## config.mk

```make
export PLATFORM = asap7
export DESIGN_NAME = fetch_stage_flat
export DESIGN_NICKNAME = d
export VERILOG_FILES = /design/src/rtl/fetch_stage_pkg.sv /design/src/rtl/fetch_stage_if.sv /design/src/rtl/fetch_stage_fifo.sv /design/src/rtl/fetch_stage.sv /design/src/flat_wrapper.sv
export SDC_FILE = /design/constraint.sdc
export NUM_CORES = 1
export LEC_CHECK = 0
export BUFFER_PORTS_ARGS = -buffer_cell BUFx4_ASAP7_75t_R
export CORE_ASPECT_RATIO = 1.1
export CORE_MARGIN = 3
export CORE_UTILIZATION = 52
export CORNER = WC
export CTS_CLUSTER_DIAMETER = 40
export DETAILED_ROUTE_END_ITERATION = 8
export GPL_TIMING_DRIVEN = 0
export HOLD_SLACK_MARGIN = 6.0
export PLACE_DENSITY = 0.76
export SETUP_SLACK_MARGIN = 50.0
export SYNTH_ARGS = -nofsm -noshare
export SYNTH_HDL_FRONTEND = slang
export SYNTH_SLANG_ARGS = --single-unit
```

## constraint.sdc

```tcl
# times in ps, capacitances in fF
create_clock -name clk -period 400 [get_ports clk]
set_input_delay 40 -clock clk [delete_from_list [all_inputs] [get_ports clk]]
set_output_delay 40 -clock clk [all_outputs]
set_load 2 [all_outputs]
```

## src/rtl/fetch_stage_pkg.sv

```systemverilog
// rtl/fetch_stage_pkg.sv - shared widths, NOP encoding and queue entry type for the fetch stage
package fetch_stage_pkg;

  localparam int PC_W    = 8;
  localparam int INSTR_W = 32;
  localparam logic [INSTR_W-1:0] NOP = 32'h00000013;

  typedef struct packed {
    logic [INSTR_W-1:0] instr;
    logic [PC_W-1:0]    pc;
  } fq_entry_t;

  // PC arithmetic wraps at 2^PC_W (0xFC + 4 = 0x00).
  function automatic logic [PC_W-1:0] pc_plus4(input logic [PC_W-1:0] pc);
    return pc + PC_W'(4);
  endfunction

endpackage

```

## src/rtl/fetch_stage_if.sv

```systemverilog
// rtl/fetch_stage_if.sv - instruction memory request/response bus
// master (fetch): drives imem_req/imem_addr, receives imem_ack/imem_rdata.
// slave (memory): the reverse; responses return in request order.
interface fetch_stage_if;
  import fetch_stage_pkg::*;

  logic               imem_req;
  logic [PC_W-1:0]    imem_addr;
  logic               imem_ack;
  logic [INSTR_W-1:0] imem_rdata;

  modport master (output imem_req, output imem_addr, input imem_ack, input imem_rdata);
  modport slave  (input imem_req, input imem_addr, output imem_ack, output imem_rdata);

endinterface

```

## src/rtl/fetch_stage_fifo.sv

```systemverilog
// rtl/fetch_stage_fifo.sv - small synchronous FIFO (fetch_fifo) with clear, count and head
// Ports: clk, rst_n (async, active-low), clr_i (sync clear), push_i/din_i,
//        pop_i, count_o (entries held), head_o (oldest entry, undefined when empty).
module fetch_fifo #(
  parameter int WIDTH = 8,
  parameter int DEPTH = 2,
  localparam int CW   = $clog2(DEPTH + 1),
  localparam int PW   = (DEPTH > 1) ? $clog2(DEPTH) : 1
) (
  input  logic             clk,
  input  logic             rst_n,
  input  logic             clr_i,
  input  logic             push_i,
  input  logic [WIDTH-1:0] din_i,
  input  logic             pop_i,
  output logic [CW-1:0]    count_o,
  output logic [WIDTH-1:0] head_o
);

  logic [WIDTH-1:0] mem_q [DEPTH];
  logic [PW-1:0]    rd_q, rd_d;
  logic [PW-1:0]    wr_q, wr_d;
  logic [CW-1:0]    cnt_q, cnt_d;
  logic             do_push, do_pop;

  function automatic logic [PW-1:0] ptr_inc(input logic [PW-1:0] p);
    return (p == PW'(DEPTH - 1)) ? '0 : p + PW'(1);
  endfunction

  // A push into a full FIFO is only honoured when the head leaves the same cycle.
  assign do_pop  = pop_i & (cnt_q != '0);
  assign do_push = push_i & ((cnt_q != CW'(DEPTH)) | do_pop);

  always_comb begin
    rd_d  = do_pop  ? ptr_inc(rd_q) : rd_q;
    wr_d  = do_push ? ptr_inc(wr_q) : wr_q;
    cnt_d = cnt_q + CW'(do_push) - CW'(do_pop);
  end

  always_ff @(posedge clk or negedge rst_n) begin
    if (!rst_n) begin
      rd_q  <= '0;
      wr_q  <= '0;
      cnt_q <= '0;
    end else if (clr_i) begin
      rd_q  <= '0;
      wr_q  <= '0;
      cnt_q <= '0;
    end else begin
      rd_q  <= rd_d;
      wr_q  <= wr_d;
      cnt_q <= cnt_d;
    end
  end

  always_ff @(posedge clk) begin
    if (do_push && !clr_i) mem_q[wr_q] <= din_i;
  end

  assign count_o = cnt_q;
  assign head_o  = mem_q[rd_q];

endmodule

```

## src/rtl/fetch_stage.sv

```systemverilog
// rtl/fetch_stage.sv - instruction fetch stage with pipelined imem requests and a small instruction queue
// Ports: clk, rst_n (async, active-low); stallF holds the head entry;
//        pcSrcE/pcTargetE redirect fetch; imem (master) is the memory bus;
//        instrF/pcF/pcPlus4F/validF present the queue head (NOP/0/0/0 when empty).
module fetch_stage
  import fetch_stage_pkg::*;
#(
  parameter int DEPTH = 2
) (
  input  logic                clk,
  input  logic                rst_n,
  input  logic                stallF,
  input  logic                pcSrcE,
  input  logic [PC_W-1:0]     pcTargetE,
  fetch_stage_if.master       imem,
  output logic [INSTR_W-1:0]  instrF,
  output logic [PC_W-1:0]     pcF,
  output logic [PC_W-1:0]     pcPlus4F,
  output logic                validF
);

  localparam int CW = $clog2(DEPTH + 1);

  logic [PC_W-1:0] fpc_q, fpc_d;
  logic [CW-1:0]   inflight_q, inflight_d;
  logic [CW-1:0]   drop_q, drop_d;

  logic [CW-1:0]   q_count, a_count;
  logic [PC_W-1:0] a_head;
  fq_entry_t       q_head, q_din;
  logic            pop, issue, ack_v, resp_keep;
  logic [CW:0]     credit_used;

  assign pop = validF & ~stallF & ~pcSrcE;

  // Credits cover both requests still in flight (dropped or not) and queued
  // entries, so a returning response always finds room in the queue.
  assign credit_used = {1'b0, inflight_q} + {1'b0, q_count} - (CW+1)'(pop);
  assign issue       = rst_n & ~pcSrcE & (credit_used < (CW+1)'(DEPTH));

  // An ack with nothing outstanding is a protocol error and is ignored.
  assign ack_v     = imem.imem_ack & (inflight_q != '0);
  assign resp_keep = ack_v & ~pcSrcE & (drop_q == '0);

  always_comb begin
    fpc_d      = fpc_q;
    inflight_d = inflight_q;
    drop_d     = drop_q;
    if (pcSrcE) begin
      // Everything still outstanding belongs to the wrong path.
      fpc_d      = pcTargetE;
      inflight_d = inflight_q - CW'(ack_v);
      drop_d     = inflight_q - CW'(ack_v);
    end else begin
      if (issue) fpc_d = pc_plus4(fpc_q);
      inflight_d = inflight_q + CW'(issue) - CW'(ack_v);
      if (ack_v && drop_q != '0) drop_d = drop_q - CW'(1);
    end
  end

  always_ff @(posedge clk or negedge rst_n) begin
    if (!rst_n) begin
      fpc_q      <= '0;
      inflight_q <= '0;
      drop_q     <= '0;
    end else begin
      fpc_q      <= fpc_d;
      inflight_q <= inflight_d;
      drop_q     <= drop_d;
    end
  end

  // PCs of non-dropped requests, consumed in response order.
  fetch_fifo #(.WIDTH(PC_W), .DEPTH(DEPTH)) u_addr_fifo (
    .clk     (clk),
    .rst_n   (rst_n),
    .clr_i   (pcSrcE),
    .push_i  (issue),
    .din_i   (fpc_q),
    .pop_i   (resp_keep),
    .count_o (a_count),
    .head_o  (a_head)
  );

  assign q_din = '{instr: imem.imem_rdata, pc: a_head};

  fetch_fifo #(.WIDTH(INSTR_W + PC_W), .DEPTH(DEPTH)) u_instr_q (
    .clk     (clk),
    .rst_n   (rst_n),
    .clr_i   (pcSrcE),
    .push_i  (resp_keep),
    .din_i   (q_din),
    .pop_i   (pop),
    .count_o (q_count),
    .head_o  (q_head)
  );

  assign imem.imem_req  = issue;
  assign imem.imem_addr = fpc_q;

  assign validF   = (q_count != '0);
  assign instrF   = validF ? q_head.instr : NOP;
  assign pcF      = validF ? q_head.pc : '0;
  assign pcPlus4F = validF ? pc_plus4(q_head.pc) : '0;

  logic unused_ok;
  assign unused_ok = ^a_count;

endmodule

```

## src/flat_wrapper.sv

```systemverilog
// flat-port wrapper written by rule: the top's interface ports become plain ports
module fetch_stage_flat import fetch_stage_pkg::*;
#(
  parameter int DEPTH = 2
)
  (clk, rst_n, stallF, pcSrcE, pcTargetE, instrF, pcF, pcPlus4F, validF, imem_imem_req, imem_imem_addr, imem_imem_ack, imem_imem_rdata);
  fetch_stage_if imem_i ();
  input  logic clk;
  input  logic rst_n;
  input  logic stallF;
  input  logic pcSrcE;
  input  logic [PC_W-1:0] pcTargetE;
  output logic [INSTR_W-1:0] instrF;
  output logic [PC_W-1:0] pcF;
  output logic [PC_W-1:0] pcPlus4F;
  output logic validF;
  output wire logic [$bits(imem_i.imem_req)-1:0] imem_imem_req;
  output wire logic [$bits(imem_i.imem_addr)-1:0] imem_imem_addr;
  input wire logic [$bits(imem_i.imem_ack)-1:0] imem_imem_ack;
  input wire logic [$bits(imem_i.imem_rdata)-1:0] imem_imem_rdata;
  assign imem_imem_req = imem_i.imem_req;
  assign imem_imem_addr = imem_i.imem_addr;
  assign imem_i.imem_ack = imem_imem_ack;
  assign imem_i.imem_rdata = imem_imem_rdata;
  fetch_stage #(.DEPTH(DEPTH)) u_core (.clk(clk), .rst_n(rst_n), .stallF(stallF), .pcSrcE(pcSrcE), .pcTargetE(pcTargetE), .imem(imem_i), .instrF(instrF), .pcF(pcF), .pcPlus4F(pcPlus4F), .validF(validF));
endmodule
```

==> qor.tcl, run 1 <==
set qor(outcome) {complete, but fails checks}
set qor(violations) {setup timing}
set qor(worst_skew_pair.late_latency_ps) 122
set qor(critical_path_required_ps) 360
set qor(wl_m2_microns) 845
set qor(grt_setup_unrepaired) {true}
set qor(synth_area_sq_um) 86.3
set qor(place_ws_ps) -65.1
set qor(synth_area_leader_cell) {DFFHQNx1_ASAP7_75t_R}
set qor(critical_path.n_buffers_inverters) 3
set qor(fp.dieH_microns) 19.5
set qor(postSynthCellCount) 689
set qor(max_cap_viol_count) 0
set qor(placementRows) 49
set qor(worst_hold_margin_ps) 12.6
set qor(area_of_the_die_sq_um) 357
set qor(most-common-layout-cells) {BUFx2_ASAP7_75t_R, DFFHQNx1_ASAP7_75t_R, BUFx4_ASAP7_75t_R}
set qor(final.setup.worst_slack_ps) -166
set qor(floorplan.core_area_sq_um) 162
set qor(avgSynthCellArea_sq_um) 0.125
set qor(timing_worst_slew_pin_value_ps) 153
set qor(design.portCount) 103
set qor(dp_hpwl_mm) 1.53
set qor(timing.hold.worst.class) {in2reg}
set qor(critical_path_s_largest_stage_delay_ps) 124
set qor(antenna-diode-count) 0
set qor(cp-end-kind) {primary output}
set qor(layout-area-overhead-vs-synth_pct) 56.9
set qor(routed_length_on_m4_microns) 249
set qor(fin_crit_ps) 566
set qor(gp_routability_congestion) 0.552
set qor(synth_top_cells_by_area) {DFFHQNx1_ASAP7_75t_R, DFFASRHQNx1_ASAP7_75t_R, AO21x1_ASAP7_75t_R}
set qor(cts.clk_slew.worst_paths_ps) 22
set qor(drtAntennaViolNets) 0
set qor(static-leakage-power_nw) 2360
set qor(grt_start_max_net_pins) 21
set qor(power_total_mw) 1.43
set qor(family_with_the_most_delay_on_the_worst_path) {flip-flops}
set qor(synth.lib_cells_used.distinct) 38
set qor(max-clock-path-buffers) 2
set qor(drtPass1Iterations) 4
set qor(cts_root_buffer) {BUFx4_ASAP7_75t_R}
set qor(multi_input_comb_area_sq_um) 45.6
set qor(cts_tree) {built}
set qor(final_nets) 1068
set qor(tritoncts_buffer_count) 17
set qor(final.fill_count) 567
set qor(crit_path_start_kind) {flop}
set qor(h-tree-depth) 4
set qor(drv_slew) 0
set qor(yosysWarningCount) 1
set qor(layout.cells.most_common) {BUFx2_ASAP7_75t_R}
set qor(synth_async_sr_flop_share) 0.172
set qor(drt_iter0_markers) 112
set qor(seq_area_frac_synth) 0.412
set qor(finalCritPeriodShare) 1.42
set qor(first_global_vias) 6980
set qor(achievable_freq_mhz) 1770
set qor(ys_dominant_reg_cell) {DFFHQNx1_ASAP7_75t_R}
set qor(final_hold_viol_count) 0
set qor(cellPowerDensity_mw_per_mm2) 10600
set qor(crit_fanout) 5
set qor(route.detailed.vias_per_inst) 6.59
set qor(drc) 0
set qor(avgRoutedWirePerCell_microns) 2.26
set qor(grt_util_all_layers) 0.0802
set qor(port_buffers) 100
set qor(die_width_microns) 18.3
set qor(worst_path_max_delay_cell) {DFFASRHQNx1_ASAP7_75t_R}
set qor(synth_top_area_frac) 0.324
set qor(finalClockSkew_ps) 8.23
set qor(routed-wl-m3_mm) 1.38
set qor(critical_path_class) {reg2out}
set qor(num_vias) 7476
set qor(share_of_post_route_cells_with_drive_strength_above_1) 0.618
set qor(wl_mm) 2.56
set qor(initial_utilization) 0.532
set qor(final.setup.tns_ps) -16473
set qor(worstPathArrival_ps) 526
set qor(globalRouteOverflowTotal) 0
set qor(final_setup_viols) 161
set qor(largest_vdd_supply_drop_v) 0.00391
set qor(cts.sinks) 116
set qor(relative_slew_slack) 0.523
set qor(crit_chain) {BUFx6f > AND2x4 > AO21x2 > INVx1 > AND3x1 > XNOR2x2 > AND2x4 > BUFx6f}
set qor(grt_pass1_wl_mm) 3.72
set qor(regArea_sq_um) 35.6
set qor(ys_ff_latch) 116
## flip-flops by register name, indices dropped and copies added, names as in the netlist
register / flops
u_core.drop_q: 2
u_core.imem.imem_addr: 8
u_core.inflight_q: 2
u_core.u_addr_fifo.count_o: 2
u_core.u_addr_fifo.mem_q: 16
u_core.u_addr_fifo.rd_q: 1
u_core.u_addr_fifo.wr_q: 1
u_core.u_instr_q.count_o: 2
u_core.u_instr_q.mem_q: 80
u_core.u_instr_q.rd_q: 1
u_core.u_instr_q.wr_q: 1
## stage by stage
| step | instance area, sq um | utilization | cells |
|---|---|---|---|
| final | 135 | 0.835 | 1134 |
| after global routing | 135 | 0.835 | 1134 |
| after CTS | 130 | 0.799 | 1092 |
| after detailed placement | 103 | 0.638 | 906 |
| after global placement | 103 | 0.638 | 906 |
| after floorplan | 90.4 | - | 708 |
## cell usage after synthesis (all sizes together) (2+ instances only)
master,count
OR2,6
DFFHQN,96
NOR2,48
XNOR2,3
AND2,52
OA21,40
AO221,2
OA211,39
OR4,4
DFFASRHQN,20
OR3,25
XOR2,3
AND3,25
INV,69
OAI21,3
AO21,89
AND4,4
NAND2,64
BUF,81
AOI21,11
## cells by family after synthesis
family / share of synthesized area
flip-flops: 0.412
buffers and inverters: 0.117
XOR/XNOR: 0.0111
AND/OR/NAND/NOR: 0.239
AO/OA/AOI/OAI: 0.220
other: 0.000507
## power by group
group / leakage [nW] / internal, mW / switching (mW) / total (mW)
clock network: 116 / 0.222 / 0.114 / 0.336
logic: 1910 / 0.352 / 0.208 / 0.562
registers: 329 / 0.444 / 0.0881 / 0.532
## cell type report
type	count	area share
buffer	81	0.0754
clock buffer	28	0.0404
clock inverter	4	0.00215
inverter	69	0.0241
multi-input combinational	425	0.337
sequential	116	0.263
tap	98	0.0211
tie	20	0.00646
timing repair buffer	293	0.231
## timing repair
action / CTS / global route
hold endpoints to repair: 96 / 4
pin swaps: 33 / 34
setup endpoints to repair: 167 / 172
cloned: 22 / 3
hold buffers: 81 / 5
gates resized for setup: 205 / 65
setup buffers: 51 / 34
## path summary, 6_finish.rpt
check | from | to | slack [ps] | depth (start not counted)
max in group asynchronous | rst_n | u_core.imem.imem_addr[7] | 328 | 4
min in group asynchronous | rst_n | u_core.drop_q[0] | 20 | 4
min reg2reg | u_core.u_addr_fifo.mem_q[0][6] | u_core.u_addr_fifo.mem_q[0][6] | 80 | 1
max | u_core.u_instr_q.rd_q | pcPlus4F[7] | -166 | 8
min | imem_imem_rdata[15] | u_core.u_instr_q.mem_q[1][23] | 13 | 4
max reg2reg | u_core.u_instr_q.count_o[1] | u_core.u_addr_fifo.count_o[1] | -120 | 13
## tightest hold or removal path: stages
cell and delay, ps:
BUFx2_ASAP7_75t_R 23, BUFx4_ASAP7_75t_R 38, AND2x4_ASAP7_75t_R 29, AO21x1_ASAP7_75t_R 25
## metal layers
metal,vias up,track usage,share of wire
M1,2881,-,-
M2,4049,0.153,0.33
M3,460,0.181,0.54
M4,86,0.0295,0.097
M5,0,0.0211,0.035
M6,0,0,0
M7,-,0,0
Power figures use the tool's default switching activity.
==> inputs of run 2 (changes only) <==
- CORE_UTILIZATION: 52 -> 60
- PLACE_DENSITY: 0.76 -> 0.83
- clock period: 400 -> 700 ps (I/O delays scaled with it)
==> qor.tcl, run 2 (same netlist as run 1, synthesis figures left out) <==
set qor(area_of_the_die_sq_um) 324 ;# -9.2%
set qor(regArea_sq_um) 35.6 ;# unchanged
set qor(max_cap_viol_count) 0 ;# unchanged
set qor(outcome) {finished clean}
set qor(achievable_freq_mhz) 1590
set qor(fin_crit_ps) 630
set qor(grt_util_all_layers) 0.0763 ;# -0.00386
set qor(dpl-instance-area_sq_um) 100 ;# -3.3%
set qor(place_ws_ps) 176 ;# +241 ps
set qor(cp-end-kind) {primary output}
set qor(floorplan.core_area_sq_um) 138 ;# -15%
set qor(timing_worst_slew_pin_value_ps) 142 ;# -10.8 ps
set qor(initial_utilization) 0.624 ;# +0.0913
set qor(dp_hpwl_mm) 1.50 ;# -2.1%
set qor(share_of_post_route_cells_with_drive_strength_above_1) 0.478 ;# -0.140
set qor(h-tree-depth) 4 ;# unchanged
set qor(static-leakage-power_nw) 1580 ;# -33%
set qor(grt_pass1_wl_mm) 3.17 ;# -15%
set qor(worst_path_max_delay_cell) {DFFASRHQNx1_ASAP7_75t_R}
set qor(route.detailed.vias_per_inst) 6.74 ;# +2.2%
set qor(final_setup_viols) 0 ;# -100%
set qor(drtAntennaViolNets) 0 ;# unchanged
set qor(layout-area-overhead-vs-synth_pct) 26.2
set qor(routed-wl-m3_microns) 997 ;# -28%
set qor(antenna-diode-count) 0 ;# unchanged
set qor(cts_root_buffer) {BUFx4_ASAP7_75t_R}
set qor(gp_routability_congestion) 0.575 ;# +4.3%
set qor(drt_iter0_markers) 164 ;# +46%
set qor(timing.hold.worst.class) {in2reg}
set qor(wl_m2_microns) 675 ;# -20%
set qor(routed_length_on_m4_microns) 248 ;# -0.40%
set qor(cts_setup_buffers) 0 ;# -100%
set qor(largest_vdd_supply_drop_v) 0.00215 ;# -45%
set qor(globalRouteOverflowTotal) 0 ;# unchanged
set qor(placementRows) 45 ;# -8.2%
set qor(worstPathArrival_ps) 560 ;# +34 ps
set qor(worst_skew_pair.late_latency_ps) 123 ;# about the same
set qor(final.fill_count) 684 ;# +21%
set qor(num_vias) 6528 ;# -13%
set qor(drc) 0 ;# unchanged
set qor(crit_fanout) 10 ;# +5
set qor(drv_slew) 0 ;# unchanged
set qor(cts.clk_slew.worst_paths_ps) 21 ;# about the same
set qor(wl_mm) 2.03 ;# -21%
set qor(fp.dieH_microns) 18.6 ;# -4.8%
set qor(critical_path_s_largest_stage_delay_ps) 118 ;# -6 ps
set qor(drtPass1Iterations) 4 ;# unchanged
set qor(multi_input_comb_area_sq_um) 40.7 ;# -11%
set qor(family_with_the_most_delay_on_the_worst_path) {buffers and inverters}
set qor(grt_start_max_net_pins) 21 ;# unchanged
set qor(finalClockSkew_ps) 8.16 ;# -0.0694 ps
set qor(register_containing_the_most_flip_flops_in_the_final_layout) {u_core.u_instr_q.mem_q}
set qor(crit_chain) {INVx2 > OR3x1 > AO21x1 > AO221x2 > INVx3 > BUFx6f > BUFx12f > BUFx4}
set qor(final.setup.worst_slack_ps) 70.0 ;# +236 ps
set qor(critical_path_required_ps) 630 ;# +270 ps
set qor(critical_path_class) {reg2out}
set qor(layout.cells.most_common) {BUFx4_ASAP7_75t_R}
set qor(cellPowerDensity_mw_per_mm2) 6630 ;# -37%
set qor(final_nets) 911 ;# -15%
set qor(most-common-layout-cells) {BUFx4_ASAP7_75t_R, BUFx2_ASAP7_75t_R, DFFHQNx1_ASAP7_75t_R}
set qor(crit_path_start_kind) {flop}
set qor(final_hold_viol_count) 0 ;# unchanged
set qor(finalCritPeriodShare) 0.900
set qor(tritoncts_buffer_count) 17 ;# unchanged
set qor(largest_register_ffs) 80 ;# unchanged
set qor(port_buffers) 100 ;# unchanged
set qor(avgRoutedWirePerCell_microns) 2.09 ;# -7.5%
set qor(design.portCount) 103 ;# unchanged
set qor(cts_tree) {built}
set qor(grt_setup_unrepaired) {true}
set qor(final.setup.tns_ps) 0 ;# +16473 ps
set qor(relative_slew_slack) 0.556 ;# +0.0336
set qor(cts.sinks) 116 ;# unchanged
set qor(max-clock-path-buffers) 2 ;# unchanged
set qor(first_global_vias) 6174 ;# -12%
set qor(die_width_microns) 17.4 ;# -4.6%
set qor(finished_layout_cell_area_sq_um) 109 ;# -20%
set qor(critical_path.n_buffers_inverters) 5 ;# +2
## run 2: changes by cell type in the layout (fill, tap and decap cells not counted), moves of 8 or more
cell / delta
AND2x2_ASAP7_75t_R: +20
AND2x4_ASAP7_75t_R: -21
BUFx12f_ASAP7_75t_R: -30
BUFx2_ASAP7_75t_R: -58
BUFx3_ASAP7_75t_R: -15
BUFx4_ASAP7_75t_R: +15
BUFx6f_ASAP7_75t_R: -64
INVx1_ASAP7_75t_R: +8
NAND2x1_ASAP7_75t_R: +11
NAND2x2_ASAP7_75t_R: -13
NOR2x1_ASAP7_75t_R: +38
NOR2x2_ASAP7_75t_R: -38
## run 2: tightest hold or removal path, stage by stage
cell and delay, ps:
BUFx6f_ASAP7_75t_R 23, BUFx2_ASAP7_75t_R 44, AOI21x1_ASAP7_75t_R 18
## run 2: report_power, final
| group | leakage [nW] | total (mW) | switching (mW) | internal, mW |
|---|---|---|---|---|
| Combinational | 1130 | 0.232 | 0.0964 | 0.135 |
| Sequential | 329 | 0.292 | 0.0382 | 0.254 |
| Clock | 121 | 0.197 | 0.0630 | 0.134 |
## run 2: final cells by class
class | count | area share
tap | 90 | 0.0241
clock inverter | 3 | 0.00201
timing repair buffer | 139 | 0.120
buffer | 81 | 0.0646
inverter | 69 | 0.0284
tie | 20 | 0.00803
sequential | 116 | 0.327
multi-input combinational | 422 | 0.374
clock buffer | 29 | 0.0529
## run 2: what timing repair did
| action | 4_1_cts | 5_1_grt |
|---|---|---|
| hold buffers | 36 | 3 |
| endpoints found under the setup margin | 3 | 4 |
| gates resized for setup | 2 | 3 |
| endpoints found under the hold margin | 59 | 3 |
| pin swaps | 0 | 0 |
## run 2: metal layers
metal,share of wire,GRT usage,up-vias
M7,0,0,-
M6,0,0,0
M5,0.052,0.0290,0
M4,0.12,0.0403,80
M3,0.49,0.156,382
M2,0.33,0.147,3502
M1,-,-,2564
## run 2: path summary, 6_finish.rpt
path / start / endpoint / slack, ps / cells past startpoint
worst min-delay path: pcSrcE / u_core.u_addr_fifo.wr_q / 12 / 3
worst max-delay path: u_core.u_instr_q.count_o[1] / imem_imem_req / 70 / 8
min in group asynchronous: rst_n / u_core.imem.imem_addr[0] / 28 / 3
worst max register to register: u_core.inflight_q[0] / u_core.u_instr_q.mem_q[0][3] / 203 / 9
worst min register to register: u_core.u_addr_fifo.mem_q[0][7] / u_core.u_addr_fifo.mem_q[0][7] / 79 / 1
max in group asynchronous: rst_n / u_core.u_instr_q.wr_q / 622 / 3
## run 2: through the flow
step           std cells  total power [mW]   util  hold WS [ps]
3_5_place_dp         898             0.524  0.722          80.6
4_1_cts              966             0.722  0.785          6.65
6_report             969             0.722  0.787          12.4
3_3_place_gp         898             0.518  0.722          79.4
5_1_grt              969             0.743  0.787          7.98
2_1_floorplan        708             0.484      -          41.8
==> inputs of run 3 (changes only) <==
- SYNTH_HIERARCHICAL: default -> 1
- SYNTH_MINIMUM_KEEP_SIZE: default -> 0
==> qor.tcl, run 3 <==
set qor(yosysWarningCount) 35 ;# +34
set qor(largest_register_ffs) 80 ;# unchanged
set qor(synth_area_sq_um) 88.4 ;# +2.4%
set qor(worst_skew_pair.late_latency_ps) 122 ;# about the same
set qor(tritoncts_buffer_count) 17 ;# unchanged
set qor(critical_path_required_ps) 630 ;# about the same
set qor(design.portCount) 103 ;# unchanged
set qor(first_global_vias) 6369 ;# +3.2%
set qor(fp.dieH_microns) 18.7 ;# +0.80%
set qor(max_cap_viol_count) 0 ;# unchanged
set qor(drv_slew) 0 ;# unchanged
set qor(wl_mm) 2.04 ;# +0.69%
set qor(final_hold_viol_count) 0 ;# unchanged
set qor(drtAntennaViolNets) 0 ;# unchanged
set qor(final_nets) 931 ;# +2.2%
set qor(fin_crit_ps) 629 ;# -0.717 ps
set qor(crit_path_start_kind) {flop}
set qor(avgSynthCellArea_sq_um) 0.121 ;# -3.2%
set qor(avgRoutedWirePerCell_microns) 2.06 ;# -1.3%
set qor(port_buffers) 101 ;# +1.0%
set qor(area_of_the_die_sq_um) 329 ;# +1.6%
set qor(critical_path.n_buffers_inverters) 3 ;# -2
set qor(seq_area_frac_synth) 0.402 ;# -0.00958
set qor(initial_utilization) 0.619 ;# -0.00490
set qor(static-leakage-power_nw) 1510 ;# -3.9%
set qor(cts.clk_slew.worst_paths_ps) 20 ;# about the same
set qor(cp-end-kind) {primary output}
set qor(drc) 0 ;# unchanged
set qor(most-common-layout-cells) {INVx1_ASAP7_75t_R, BUFx4_ASAP7_75t_R, DFFHQNx1_ASAP7_75t_R}
set qor(floorplan.core_area_sq_um) 143 ;# +3.2%
set qor(route.detailed.vias_per_inst) 6.78 ;# +0.66%
set qor(die_width_microns) 17.6 ;# +0.78%
set qor(layout.cells.non_filler) 989 ;# +2.1%
set qor(antenna-diode-count) 0 ;# unchanged
set qor(drt_iter0_markers) 108 ;# -34%
set qor(grt_pass1_wl_mm) 3.18 ;# +0.51%
set qor(family_with_the_most_delay_on_the_worst_path) {simple AND/OR/NAND/NOR gates}
set qor(yosys-top-cells-count) {INVx1_ASAP7_75t_R, DFFHQNx1_ASAP7_75t_R, OA21x2_ASAP7_75t_R}
set qor(grt_start_max_net_pins) 21 ;# unchanged
set qor(ys_ff_latch) 116 ;# unchanged
set qor(globalRouteOverflowTotal) 0 ;# unchanged
set qor(grt_util_all_layers) 0.0752 ;# -0.00111
set qor(cellPowerDensity_mw_per_mm2) 6080 ;# -8.2%
set qor(timing_worst_slew_pin_value_ps) 137 ;# -4.86 ps
set qor(max-clock-path-buffers) 2 ;# unchanged
set qor(finalCritPeriodShare) 0.899 ;# -0.00102
set qor(achievable_freq_mhz) 1590 ;# +0.11%
set qor(cts_tree) {built}
set qor(largest_vdd_supply_drop_v) 0.00186 ;# -14%
set qor(synth.lib_cells_used.distinct) 38 ;# unchanged
set qor(postSynthCellCount) 729 ;# +5.8%
set qor(cts.sinks) 116 ;# unchanged
set qor(ys_dominant_reg_cell) {DFFHQNx1_ASAP7_75t_R}
set qor(final_setup_viols) 0 ;# unchanged
set qor(finalClockSkew_ps) 7.62 ;# -0.549 ps
set qor(dp_hpwl_mm) 1.55 ;# +3.5%
set qor(synth_async_sr_flop_share) 0.172 ;# unchanged
set qor(synth_most_common_cell) {INVx1_ASAP7_75t_R}
set qor(drtPass1Iterations) 4 ;# unchanged
set qor(cts_root_buffer) {BUFx4_ASAP7_75t_R}
set qor(synth_top_cells_by_area) {DFFHQNx1_ASAP7_75t_R, OA21x2_ASAP7_75t_R, DFFASRHQNx1_ASAP7_75t_R}
set qor(synth_top_area_frac) 0.317 ;# -0.00754
set qor(share_of_post_route_cells_with_drive_strength_above_1) 0.444 ;# -0.0341
set qor(crit_chain) {BUFx6f > BUFx6f > NAND2x1 > OA21x2 > AND3x1 > AND2x2 > NAND2x1 > XNOR2x2 > AND2x2 > BUFx4}
set qor(timing.hold.worst.class) {in2reg}
set qor(outcome) {finished clean}
set qor(final.setup.tns_ps) 0 ;# unchanged
set qor(layout.cells.most_common) {INVx1_ASAP7_75t_R}
set qor(critical_path_class) {reg2out}
set qor(synth_area_leader_cell) {DFFHQNx1_ASAP7_75t_R}
set qor(worst_hold_margin_ps) 12.1 ;# -0.353 ps
set qor(gp_routability_congestion) 0.563 ;# -2.1%
set qor(final.fill_count) 718 ;# +5.0%
set qor(worst_path_max_delay_cell) {DFFASRHQNx1_ASAP7_75t_R}
set qor(dp_cells) 939 ;# +4.6%
set qor(worstPathArrival_ps) 559 ;# about the same
set qor(critical_path_s_largest_stage_delay_ps) 91 ;# -27 ps
set qor(layout-area-overhead-vs-synth_pct) 22.9
set qor(register_containing_the_most_flip_flops_in_the_final_layout) {u_core/u_instr_q/mem_q}
set qor(relative_slew_slack) 0.571 ;# +0.0152
set qor(h-tree-depth) 4 ;# unchanged
set qor(crit_fanout) 10 ;# unchanged
set qor(grt_setup_unrepaired) {false}
set qor(placementRows) 46 ;# +2.2%
set qor(num_vias) 6707 ;# +2.7%
[run 3: final timing paths]
path / startpoint / endpoint / slack (ps) / depth (start not counted)
max in group asynchronous: rst_n / u_core/u_instr_q/wr_q / 627 / 3
worst min-delay path: imem_imem_rdata[18] / u_core/u_instr_q/mem_q[0][26] / 12 / 3
worst max-delay path: u_core/u_instr_q/rd_q / pcPlus4F[7] / 71 / 10
worst min register to register: u_core/u_addr_fifo/mem_q[1][1] / u_core/u_addr_fifo/mem_q[1][1] / 97 / 2
worst max register to register: u_core/inflight_q[1] / u_core/u_instr_q/mem_q[1][17] / 156 / 7
min in group asynchronous: rst_n / u_core/imem.imem_addr[4] / 27 / 3
[run 3: per-stage QoR]
stage                util  cell area, sq um  power [mW]  setup WS (ps)
floorplan               -              89.1       0.460            203
global placement    0.715               102       0.493            142
detailed placement  0.715               102       0.498            132
CTS                 0.755               108       0.661           55.2
global route        0.760               109       0.682           52.0
finish              0.760               109       0.661           70.7
[run 3: power breakdown]
part	internal [mW]	switching [mW]
sequential	0.251	0.0296
clock	0.105	0.0589
combinational	0.124	0.0911
total	0.480	0.180
[run 3: cell families after synthesis]
| logic type | Yosys count | share of synthesized area |
|---|---|---|
| buffers and inverters | 176 | 0.113 |
| AOI/OAI and AO/OA | 182 | 0.212 |
| and+or+nand+nor | 239 | 0.246 |
| other | 3 | 0.00148 |
| DFF | 116 | 0.402 |
| xor gates and xnor gates | 13 | 0.0238 |
[run 3: timing repair]
action / 4_1_cts / 5_1_grt
setup buffers: 1 / 3
cloned: 0 / 0
endpoints found under the setup margin: 2 / 3
resized for setup: 6 / 1
endpoints found under the hold margin: 27 / 8
pin swaps: 0 / 1
hold buffers: 8 / 8
[run 3: area by class of cell]
class	instances	area [sq um]	area share
Multi-Input combinational cell	434	42.7	0.393
Sequential cell	116	35.6	0.327
Timing Repair Buffer	121	11.8	0.108
Inverter	123	5.50	0.0506
Clock buffer	28	4.72	0.0435
Buffer	53	4.71	0.0433
Tap cell	92	2.68	0.0247
Tie cell	20	0.875	0.00805
Clock inverter	2	0.146	0.00134
[run 3: worst min-delay path, cell delays in order]
cell,delay [ps]
BUFx4_ASAP7_75t_R,34
AND3x1_ASAP7_75t_R,23
AO21x1_ASAP7_75t_R,26
[run 3: per-layer routing]
layer	vias to the layer above	routed length [microns]	track usage
M7	-	0	0
M5	0	85	0.0255
M1	2674	-	-
M2	3537	702	0.152
M4	78	228	0.0291
M3	418	1020	0.158
M6	0	0	0
